## config.mk

```make
export PLATFORM = asap7
export DESIGN_NAME = sampler_s_eta
export DESIGN_NICKNAME = d
export VERILOG_FILES = /design/src/rtl/sampler_s_eta_pkg.sv /design/src/rtl/sampler_s_eta_eta_reject.sv /design/src/rtl/sampler_s_eta.sv
export SDC_FILE = /design/constraint.sdc
export NUM_CORES = 2
export LEC_CHECK = 0
export BUFFER_PORTS_ARGS = -buffer_cell BUFx2_ASAP7_75t_R
export CAP_MARGIN = 10
export CORE_ASPECT_RATIO = 1.1
export CORE_MARGIN = 1
export CORE_UTILIZATION = 30
export CORNER = TC
export CTS_BUF_LIST = BUFx4_ASAP7_75t_R BUFx8_ASAP7_75t_R
export CTS_CLUSTER_DIAMETER = 10
export DETAILED_ROUTE_END_ITERATION = 16
export SYNTH_ARGS = -nofsm -noshare
export SYNTH_HDL_FRONTEND = slang
export SYNTH_SLANG_ARGS = --single-unit
```

## constraint.sdc

```tcl
# times in ps, capacitances in fF
create_clock -name clk -period 1040 [get_ports clk]
set_clock_uncertainty 15 [all_clocks]
set_input_delay 104 -clock clk [delete_from_list [all_inputs] [get_ports clk]]
set_output_delay 104 -clock clk [all_outputs]
set_load 1 [all_outputs]
```

## src/rtl/sampler_s_eta_pkg.sv

```systemverilog
// Shared constants, FSM state encoding and eta selection for the ExpandS sampler.
package sampler_s_eta_pkg;

  localparam logic [22:0] Q          = 23'd8380417;
  localparam int          RATE_WORDS = 17;
  localparam int          SEED_WORDS = 8;
  localparam int          COEFFS     = 256;
  localparam int          NIBS       = 4;

  typedef enum logic [2:0] {
    S_IDLE,
    S_LOAD,
    S_KRST,
    S_ABSORB,
    S_SQUEEZE,
    S_FINISH
  } state_t;

  // eta=4 only for the level-3 parameter set; levels 2 and 5 use eta=2.
  function automatic logic eta_is4(input logic [2:0] sec_lvl);
    return sec_lvl == 3'd3;
  endfunction

endpackage

```

## src/rtl/sampler_s_eta_eta_reject.sv

```systemverilog
// One-nibble rejection step: accept flag plus the coefficient encoded mod q.
module eta_reject
  import sampler_s_eta_pkg::*;
#(
  parameter int SAMPLE_W = 23
) (
  input  logic [3:0]          nib,
  input  logic                eta4,
  output logic                acc,
  output logic [SAMPLE_W-1:0] coef
);

  logic [3:0]        m;
  logic signed [4:0] v;
  logic [4:0]        neg;

  always_comb begin
    m = nib;
    if (nib >= 4'd10)     m = nib - 4'd10;
    else if (nib >= 4'd5) m = nib - 4'd5;
    if (eta4) begin
      acc = nib < 4'd9;
      v   = 5'sd4 - $signed({1'b0, nib});
    end else begin
      acc = nib < 4'd15;
      v   = 5'sd2 - $signed({1'b0, m});
    end
    neg  = 5'(-v);
    // Negative values wrap to q+v.
    coef = v[4] ? (SAMPLE_W'(Q) - SAMPLE_W'(neg)) : SAMPLE_W'(v[3:0]);
  end

endmodule

```

## src/rtl/sampler_s_eta.sv

```systemverilog
// ExpandS secret sampler: seed load, SHAKE256 absorb of seed||N, nibble
// rejection into [-eta,eta] and SAMPLER_W-wide output beats.
module sampler_s_eta
  import sampler_s_eta_pkg::*;
#(
  parameter int SAMPLER_W = 4,
  parameter int SAMPLE_W  = 23,
  parameter int W         = 64
) (
  input  logic                          clk,
  input  logic                          rst,
  input  logic                          start,
  input  logic                          re_sample,
  input  logic [2:0]                    sec_lvl,
  input  logic [15:0]                   N,
  input  logic                          valid_i,
  output logic                          ready_i,
  input  logic [W-1:0]                  seed_i,
  output logic [SAMPLER_W*SAMPLE_W-1:0] samples,
  output logic                          valid_o,
  input  logic                          ready_o,
  output logic                          done,
  input  logic                          keccak_ctrl,
  output logic                          rst_k,
  output logic [63:0]                   din,
  input  logic [63:0]                   dout,
  output logic                          src_ready,
  input  logic                          src_read,
  input  logic                          dst_write,
  output logic                          dst_ready
);

  // Room for a full beat plus one cycle's worth of accepted nibbles.
  localparam int BUF_D = (2*SAMPLER_W >= SAMPLER_W + NIBS) ? 2*SAMPLER_W : SAMPLER_W + NIBS;
  localparam int CW    = $clog2(BUF_D + 1);
  localparam int IW    = $clog2(BUF_D);
  localparam int BEATS = COEFFS / SAMPLER_W;
  localparam int BW    = $clog2(BEATS + 1);

  state_t                              state, state_n;
  logic [4:0]                          wcnt;
  logic [15:0]                         n_q;
  logic                                eta4_q;
  logic [SEED_WORDS-1:0][W-1:0]        seed_q;
  logic [63:0]                         hold_q;
  logic                                hold_vld;
  logic [1:0]                          grp_q;
  logic [BUF_D-1:0][SAMPLE_W-1:0]      cbuf_q, cbuf_n;
  logic [CW-1:0]                       cnt_q, cnt_n, cnt_ap;
  logic [8:0]                          tot_q, tot_n;
  logic [BW-1:0]                       beats_q;
  logic                                pop, proc, last_beat;
  logic [NIBS*4-1:0]                   grp_bits;
  logic [NIBS-1:0]                     acc;
  logic [NIBS-1:0][SAMPLE_W-1:0]       coef;

  assign ready_i   = state == S_LOAD;
  assign rst_k     = keccak_ctrl && state == S_KRST;
  assign src_ready = keccak_ctrl && state == S_ABSORB;
  assign dst_ready = keccak_ctrl && state == S_SQUEEZE && !hold_vld;
  assign valid_o   = state == S_SQUEEZE && cnt_q >= CW'(SAMPLER_W);
  assign done      = state == S_FINISH;
  assign pop       = valid_o && ready_o;
  assign last_beat = pop && beats_q == BW'(BEATS - 1);
  assign cnt_ap    = pop ? cnt_q - CW'(SAMPLER_W) : cnt_q;
  assign proc      = state == S_SQUEEZE && hold_vld && cnt_ap <= CW'(BUF_D - NIBS);
  assign grp_bits  = hold_q[{grp_q, 4'b0000} +: NIBS*4];

  genvar g;
  for (g = 0; g < NIBS; g++) begin : g_lane
    eta_reject #(.SAMPLE_W(SAMPLE_W)) u_rej (
      .nib  (grp_bits[g*4 +: 4]),
      .eta4 (eta4_q),
      .acc  (acc[g]),
      .coef (coef[g])
    );
  end

  for (g = 0; g < SAMPLER_W; g++) begin : g_out
    assign samples[g*SAMPLE_W +: SAMPLE_W] = cbuf_q[g];
  end

  always_comb begin
    din = '0;
    if (state == S_ABSORB) begin
      if (wcnt < 5'(SEED_WORDS))             din = 64'(seed_q[wcnt[2:0]]);
      else if (wcnt == 5'(SEED_WORDS))       din = {40'd0, 8'h1F, n_q};
      else if (wcnt == 5'(RATE_WORDS - 1))   din = {8'h80, 56'd0};
    end
  end

  always_comb begin
    state_n = state;
    case (state)
      S_IDLE:    if (start) state_n = S_LOAD;
                 else if (re_sample) state_n = S_KRST;
      S_LOAD:    if (valid_i && wcnt == 5'(SEED_WORDS - 1)) state_n = S_KRST;
      S_KRST:    if (keccak_ctrl) state_n = S_ABSORB;
      S_ABSORB:  if (keccak_ctrl && src_read && wcnt == 5'(RATE_WORDS - 1)) state_n = S_SQUEEZE;
      S_SQUEEZE: if (last_beat) state_n = S_FINISH;
      S_FINISH:  state_n = S_IDLE;
      default:   state_n = S_IDLE;
    endcase
  end

  // Pop the oldest beat first, then append accepted lanes in nibble order.
  always_comb begin
    cbuf_n = cbuf_q;
    cnt_n  = cnt_q;
    tot_n  = tot_q;
    if (pop) begin
      for (int i = 0; i < BUF_D - SAMPLER_W; i++) cbuf_n[i] = cbuf_q[i + SAMPLER_W];
      for (int i = BUF_D - SAMPLER_W; i < BUF_D; i++) cbuf_n[i] = '0;
      cnt_n = cnt_q - CW'(SAMPLER_W);
    end
    if (proc) begin
      for (int l = 0; l < NIBS; l++) begin
        if (acc[l] && tot_n < 9'(COEFFS)) begin
          cbuf_n[cnt_n[IW-1:0]] = coef[l];
          cnt_n = cnt_n + CW'(1);
          tot_n = tot_n + 9'd1;
        end
      end
    end
    if (state == S_IDLE) begin
      cbuf_n = '0;
      cnt_n  = '0;
      tot_n  = '0;
    end
  end

  always_ff @(posedge clk or posedge rst) begin
    if (rst) begin
      state    <= S_IDLE;
      wcnt     <= '0;
      n_q      <= '0;
      eta4_q   <= 1'b0;
      hold_q   <= '0;
      hold_vld <= 1'b0;
      grp_q    <= '0;
      cbuf_q   <= '0;
      cnt_q    <= '0;
      tot_q    <= '0;
      beats_q  <= '0;
    end else begin
      state  <= state_n;
      cbuf_q <= cbuf_n;
      cnt_q  <= cnt_n;
      tot_q  <= tot_n;
      if (state == S_IDLE && (start || re_sample)) begin
        n_q    <= N;
        eta4_q <= eta_is4(sec_lvl);
      end
      case (state)
        S_LOAD:   if (valid_i) wcnt <= (wcnt == 5'(SEED_WORDS - 1)) ? 5'd0 : wcnt + 5'd1;
        S_ABSORB: if (keccak_ctrl && src_read) wcnt <= wcnt + 5'd1;
        default:  wcnt <= '0;
      endcase
      if (state != S_SQUEEZE) begin
        hold_vld <= 1'b0;
        grp_q    <= '0;
      end else if (dst_ready && dst_write) begin
        hold_q   <= dout;
        hold_vld <= 1'b1;
        grp_q    <= '0;
      end else if (proc) begin
        grp_q <= grp_q + 2'd1;
        if (grp_q == 2'd3) hold_vld <= 1'b0;
      end
      if (state == S_IDLE) beats_q <= '0;
      else if (pop)        beats_q <= beats_q + BW'(1);
    end
  end

  // Seed persists across re_sample runs; it is only rewritten by LOAD.
  always_ff @(posedge clk) begin
    if (state == S_LOAD && valid_i) seed_q[wcnt[2:0]] <= seed_i;
  end

endmodule

```

# --- After elaboration in Yosys (flattened, before gate mapping) ---
# Index checks and enable logic that the tools add are counted.
# Widths: inputs -> output; s select.
word_totals:
  reg_bits: 808
  in_bits: 156
  output_inout_bits: 162
  wordCells: 241
op_classes:
  add_sub_neg: 36
  n_lt_le_gt_ge: 33
  n_eq_ne: 19
  n_shift: 1
  n_mux: 90
  n_bitwise: 1
  reduce_logical: 35
op_table:
  columns: ["op", "n"]
  rows:
  - ["$mux 184", 10]
  - ["$bwmux 184", 4]
  - ["$bwmux 512", 1]
  - ["$mux 64", 6]
  - ["$demux 23 s3", 4]
  - ["$bmux 64 s3", 1]
  - ["$demux 64 s3", 1]
  - ["$mux 23", 8]
  - ["$mux 9", 9]
  - ["$mux 4", 18]
  - ["$shiftx 64x7->16", 1]
  - ["$sub 14x6->15 const A", 4]
  - ["$add 9x1->9 const B", 4]
  - ["$lt 9x9->1 const B", 4]
  - ["$mux 5", 7]
  - ["$lt 4x4->1 const B", 8]
  - ["$logic_and 1x1->1", 24]
  - ["$ge 4x3->1 const B", 5]
  - ["$lt 3x4->1 const B", 5]
  - ["$neg 5->5", 4]
  - ["$sub 2x4->5 const A", 4]
  - ["$sub 3x4->5 const A", 4]
  - ["$sub 4x3->4 const B", 5]
  - ["$mux 3", 6]
  - ["other kinds (33)", 68]

# --- Depth between registers and ports, before layout ---
depth:
  depth_word: 23
  depth_mapped: 20
  mapped_depth_nobuf: 13

# --- Modules after synthesis ---
# Synthesis repeated with hierarchy kept, for this count alone.
hier_totals:
  hier_cells: 6284
  hier_area_um2: 748.916
by_module_without_submodules:
  columns: ["module", "n_inst", "cells_per_inst", "area_each_um2", "seq_area_each_um2"]
  rows:
  - ["sampler_s_eta", 1, 5984, 719.873, 261.507]
  - ["eta_reject", 4, 75, 7.261, 0.000]

# --- Worst setup path before layout ---
# No wires, ideal clock.
synth_timing:
  kind: "reg2reg"
  startpoint: "reg grp_q[0]"
  endpoint: "reg cbuf_q, in the netlist samples[37]"
  setup_time_ps: 23.0
  t_arrival_ps: 590.8
  t_required_ps: 1002.0
  path_slack_ps: 411.2
  path_stages_with_launch: 20
  n_path_buf: 6
  period_less_slack_ps: 628.8
  cell_sequence: "DFFASRHQNx1 BUFx6f BUFx12f NAND2x1 OA211x2 OR2x2 OA211x2 OR3x2 OR4x1 BUFx6f OR4x1 AO21x1 XNOR2x1 OR3x1 BUFx6f BUFx12f AO32x1 BUFx6f AO21x1 AOI21x1"
synth_lines:
  columns: ["element", "line", "rtl"]
  rows:
  - ["start, declared", "sampler_s_eta.sv:47", "logic [1:0] grp_q;"]
  - ["start signal, assigned", "sampler_s_eta.sv:167", "grp_q <= grp_q + 2'd1;"]
  - ["end signal, assigned", "sampler_s_eta.sv:147", "cbuf_q <= cbuf_n;"]
  - ["end, declared", "sampler_s_eta.sv:48", "logic [BUF_D-1:0][SAMPLE_W-1:0] cbuf_q, cbuf_n;"]

==> impl_metrics.yaml <==
setup_path:
  start_kind: "register"
  worst_setup_path_end_kind: "register"
  r2r-start: "grp_q[1]"
  worst-setup-path-type: "register to register"
  r2r_slack_ps: 91
  arrival_ps: 1007
  cp_max_fo: 21
  critPathCapture: "samples[3]"
  critPathLaunch: "grp_q[1]"
  rr_endpoint: "samples[3]"
  worstPathRequired_ps: 1099
  rr_worst_depth: 14
die:
  core_mm2: 0.00221
  io_pins: 318
  start_util_pct: 30.2
  num_rows: 182
  dieArea_mm2: 0.00241
  die_h_um: 51.4
  die_w_um: 46.9
timing:
  fin_crit_sh_pct: 91.2
  finalHoldViolCount: 0
  setup_viol: 0
  slew_headroom_pct: -51.1
  drv_slew: 105
  rsz0062_at_grt: "false"
  period_needed_ps: 949
  fmax_mhz: 1050
  whs_ps: 16.7
  setup_slack_ps: 91.1
  setup_tns_ps: 0
  tightest_slew_ps: 483
global_routing:
  grt_pass1_vias: 43000
  grt_max_degree: 155
  grt_usage_pct: 8.35
  grt-ovfl-total: 0
  grt_pass1_wl_um: 25500
clocking:
  clk_latency_ps: 107
  cts_buffers: 101
  path_clk_slew_ps: 15
  cts_resized: 0
  cts_setup_buffers: 0
  cts_buffer_depth: 3
  postCtsHoldBufs: 106
  ctsHtreeMaxLevel: 3
  cts.sink_count: 808
  cts_tree: "done"
  cts-root-buf: "BUFx8"
pwr:
  p_leak_uw: 0.600
  irDropWorstVdd_mv: 2.57
  power_density_mw_per_mm2: 6200
synthesis:
  synth_comb_area_leader: "compound AO/OA/AOI/OAI gates"
  yosys.area_share.simple_pct: 20.1
  synth-compound-area-share_pct: 30.4
  synth_most_common_cell: "AO21x1"
  synth_ff_type: "DFFHQNx1"
  ys_seq_elements: 808
  netlist_area_um2: 666
  synth_cells: 5287
  yosys.area.top_type: "DFFHQNx1"
  syn_avg_cell_area_um2: 0.126
  yosys_warnings: 1
  synth_common_cells: "AO21x1, NOR2x1, DFFHQNx1"
  synth-async-reset-ratio_pct: 36.6
  synth_cell_types: 50
  ys_seq_area_share_pct: 39.3
  synth_xor_area_share_pct: 1.04
  synth.area.top_cells: "DFFHQNx1, DFFASRHQNx1, AO21x1, NOR2x1, OA211x2"
  yosys.area_share.adder_pct: 0.0788
  yosys.area.top_type_share_pct: 22.4
detailed_routing:
  avgRoutedWirePerCell_um: 2.82
  drc: 0
  drt-initial-drc-count: 1328
  dr.pass1.iters: 7
  routed_wl_um: 17400
  ant_nets: 0
  vias_per_cell: 7.93
  vias: 48900
final_layout:
  antenna_cells: 0
  post-route-util_pct: 32.5
  finish.net_count: 5793
  drive_gt1_share_pct: 25.8
  area_growth_pct: 7.70
  n_fill_cell: 10000
min_path:
  worstHoldPathType: "input port to register"
  worstHoldPathCells: 2
placement:
  dp_worst_setup_slack_ps: 114
  hpwl_um: 11100
  io_buffers: 317
  gp_congestion: 0.584
flow_run:
  drv_cap: 0
outcome:
  status: "finished with violations"
  failed_checks: "max-slew violations"
[state kept, by name, summed over array words and instances (netlist names)]
name / flops
seed_q: 512
cbuf_q: 92
samples: 92
hold_q: 64
n_q: 16
tot_q: 9
beats_q: 7
wcnt: 5
cnt_q: 4
state: 3
grp_q: 2
eta4_q: 1
hold_vld: 1
[layer usage]
layer,vias to the layer above,share of wire (%),wire length [um],global-route usage [%]
M7,-,0.035,6,0
M6,2,0,0,0
M5,6,3.2,560,1.96
M4,391,9.9,1710,2.72
M3,2747,49,8430,17.0
M2,27200,38,6660,19.0
M1,18500,-,-,-
[kinds of logic after synthesis]
kind of cell | Yosys count
AO/OA/AOI/OAI | 1900
XOR/XNOR | 43
adder cells (fa/ha/maj) | 4
buffers and inverters | 1016
flip-flops | 808
other | 1
AND/OR/NAND/NOR | 1515
[power breakdown]
part / total (uW) / switching [uW] / internal, uW
combinational: 1890 / 860 / 1030
sequential: 1750 / 280 / 1470
clock: 803 / 350 / 453
total: 4450 / 1490 / 2960
[final cells by class]
class,instances,area [um^2],area share (%)
tie cells,296,12.9,1.81
clock inverters,23,2.52,0.352
multi-input cells,3462,344,47.9
well taps,456,13.3,1.85
clock buffers,151,24.3,3.39
inverters,493,21.7,3.02
flip-flops and latches,808,262,36.5
repair buffers,475,37.4,5.21
[stage by stage]
step                std cells  instance area [um^2]  power [uW]
floorplan                5582                   679        3380
global placement         5883                   682        3640
detailed placement       5883                   682        3650
CTS                      6163                   717        4460
global route             6164                   717        4620
finish                   6164                   717        4450
[worst min-delay path by stage]
stage,startpoint,endpoint
after global routing,seed_i[45],seed_q[429]
after global placement,hold_q[29],hold_q[29]
after CTS,dout[9],hold_q[9]
after floorplan,hold_q[7],hold_q[7]
final,seed_i[28],seed_q[220]
after detailed placement,hold_q[29],hold_q[29]
[cells in the final DEF (no fill, tap or decap), types with 46 or more instances in the layout]
| cell type | count |
|---|---|
| AO21x1 | 869 |
| NOR2x1 | 553 |
| DFFHQNx1 | 512 |
| INVx1 | 489 |
| NAND2x1 | 437 |
| BUFx2 | 423 |
| OA211x2 | 337 |
| DFFASRHQNx1 | 296 |
| TIEHIx1 | 296 |
| OA21x2 | 292 |
| OR3x1 | 193 |
| AND3x1 | 179 |
| BUFx8 | 122 |
| AO32x1 | 89 |
| OAI22x1 | 73 |
| AND2x2 | 62 |
| OAI21x1 | 55 |
| AOI21x1 | 50 |
| OR2x2 | 46 |
[critical path, stage by stage (launching register included)]
cell         delay, ps
DFFASRHQNx1        115
INVx1               79
OA211x2             76
NOR2x1              54
AO211x2             52
AND2x2              48
AOI21x1             55
XNOR2x2             51
AND5x1              61
NAND3x2             29
OR3x1              100
BUFx3               57
AO32x1              55
OA22x2              38
OAI22x1             14
(Power assumes the default switching activity.)
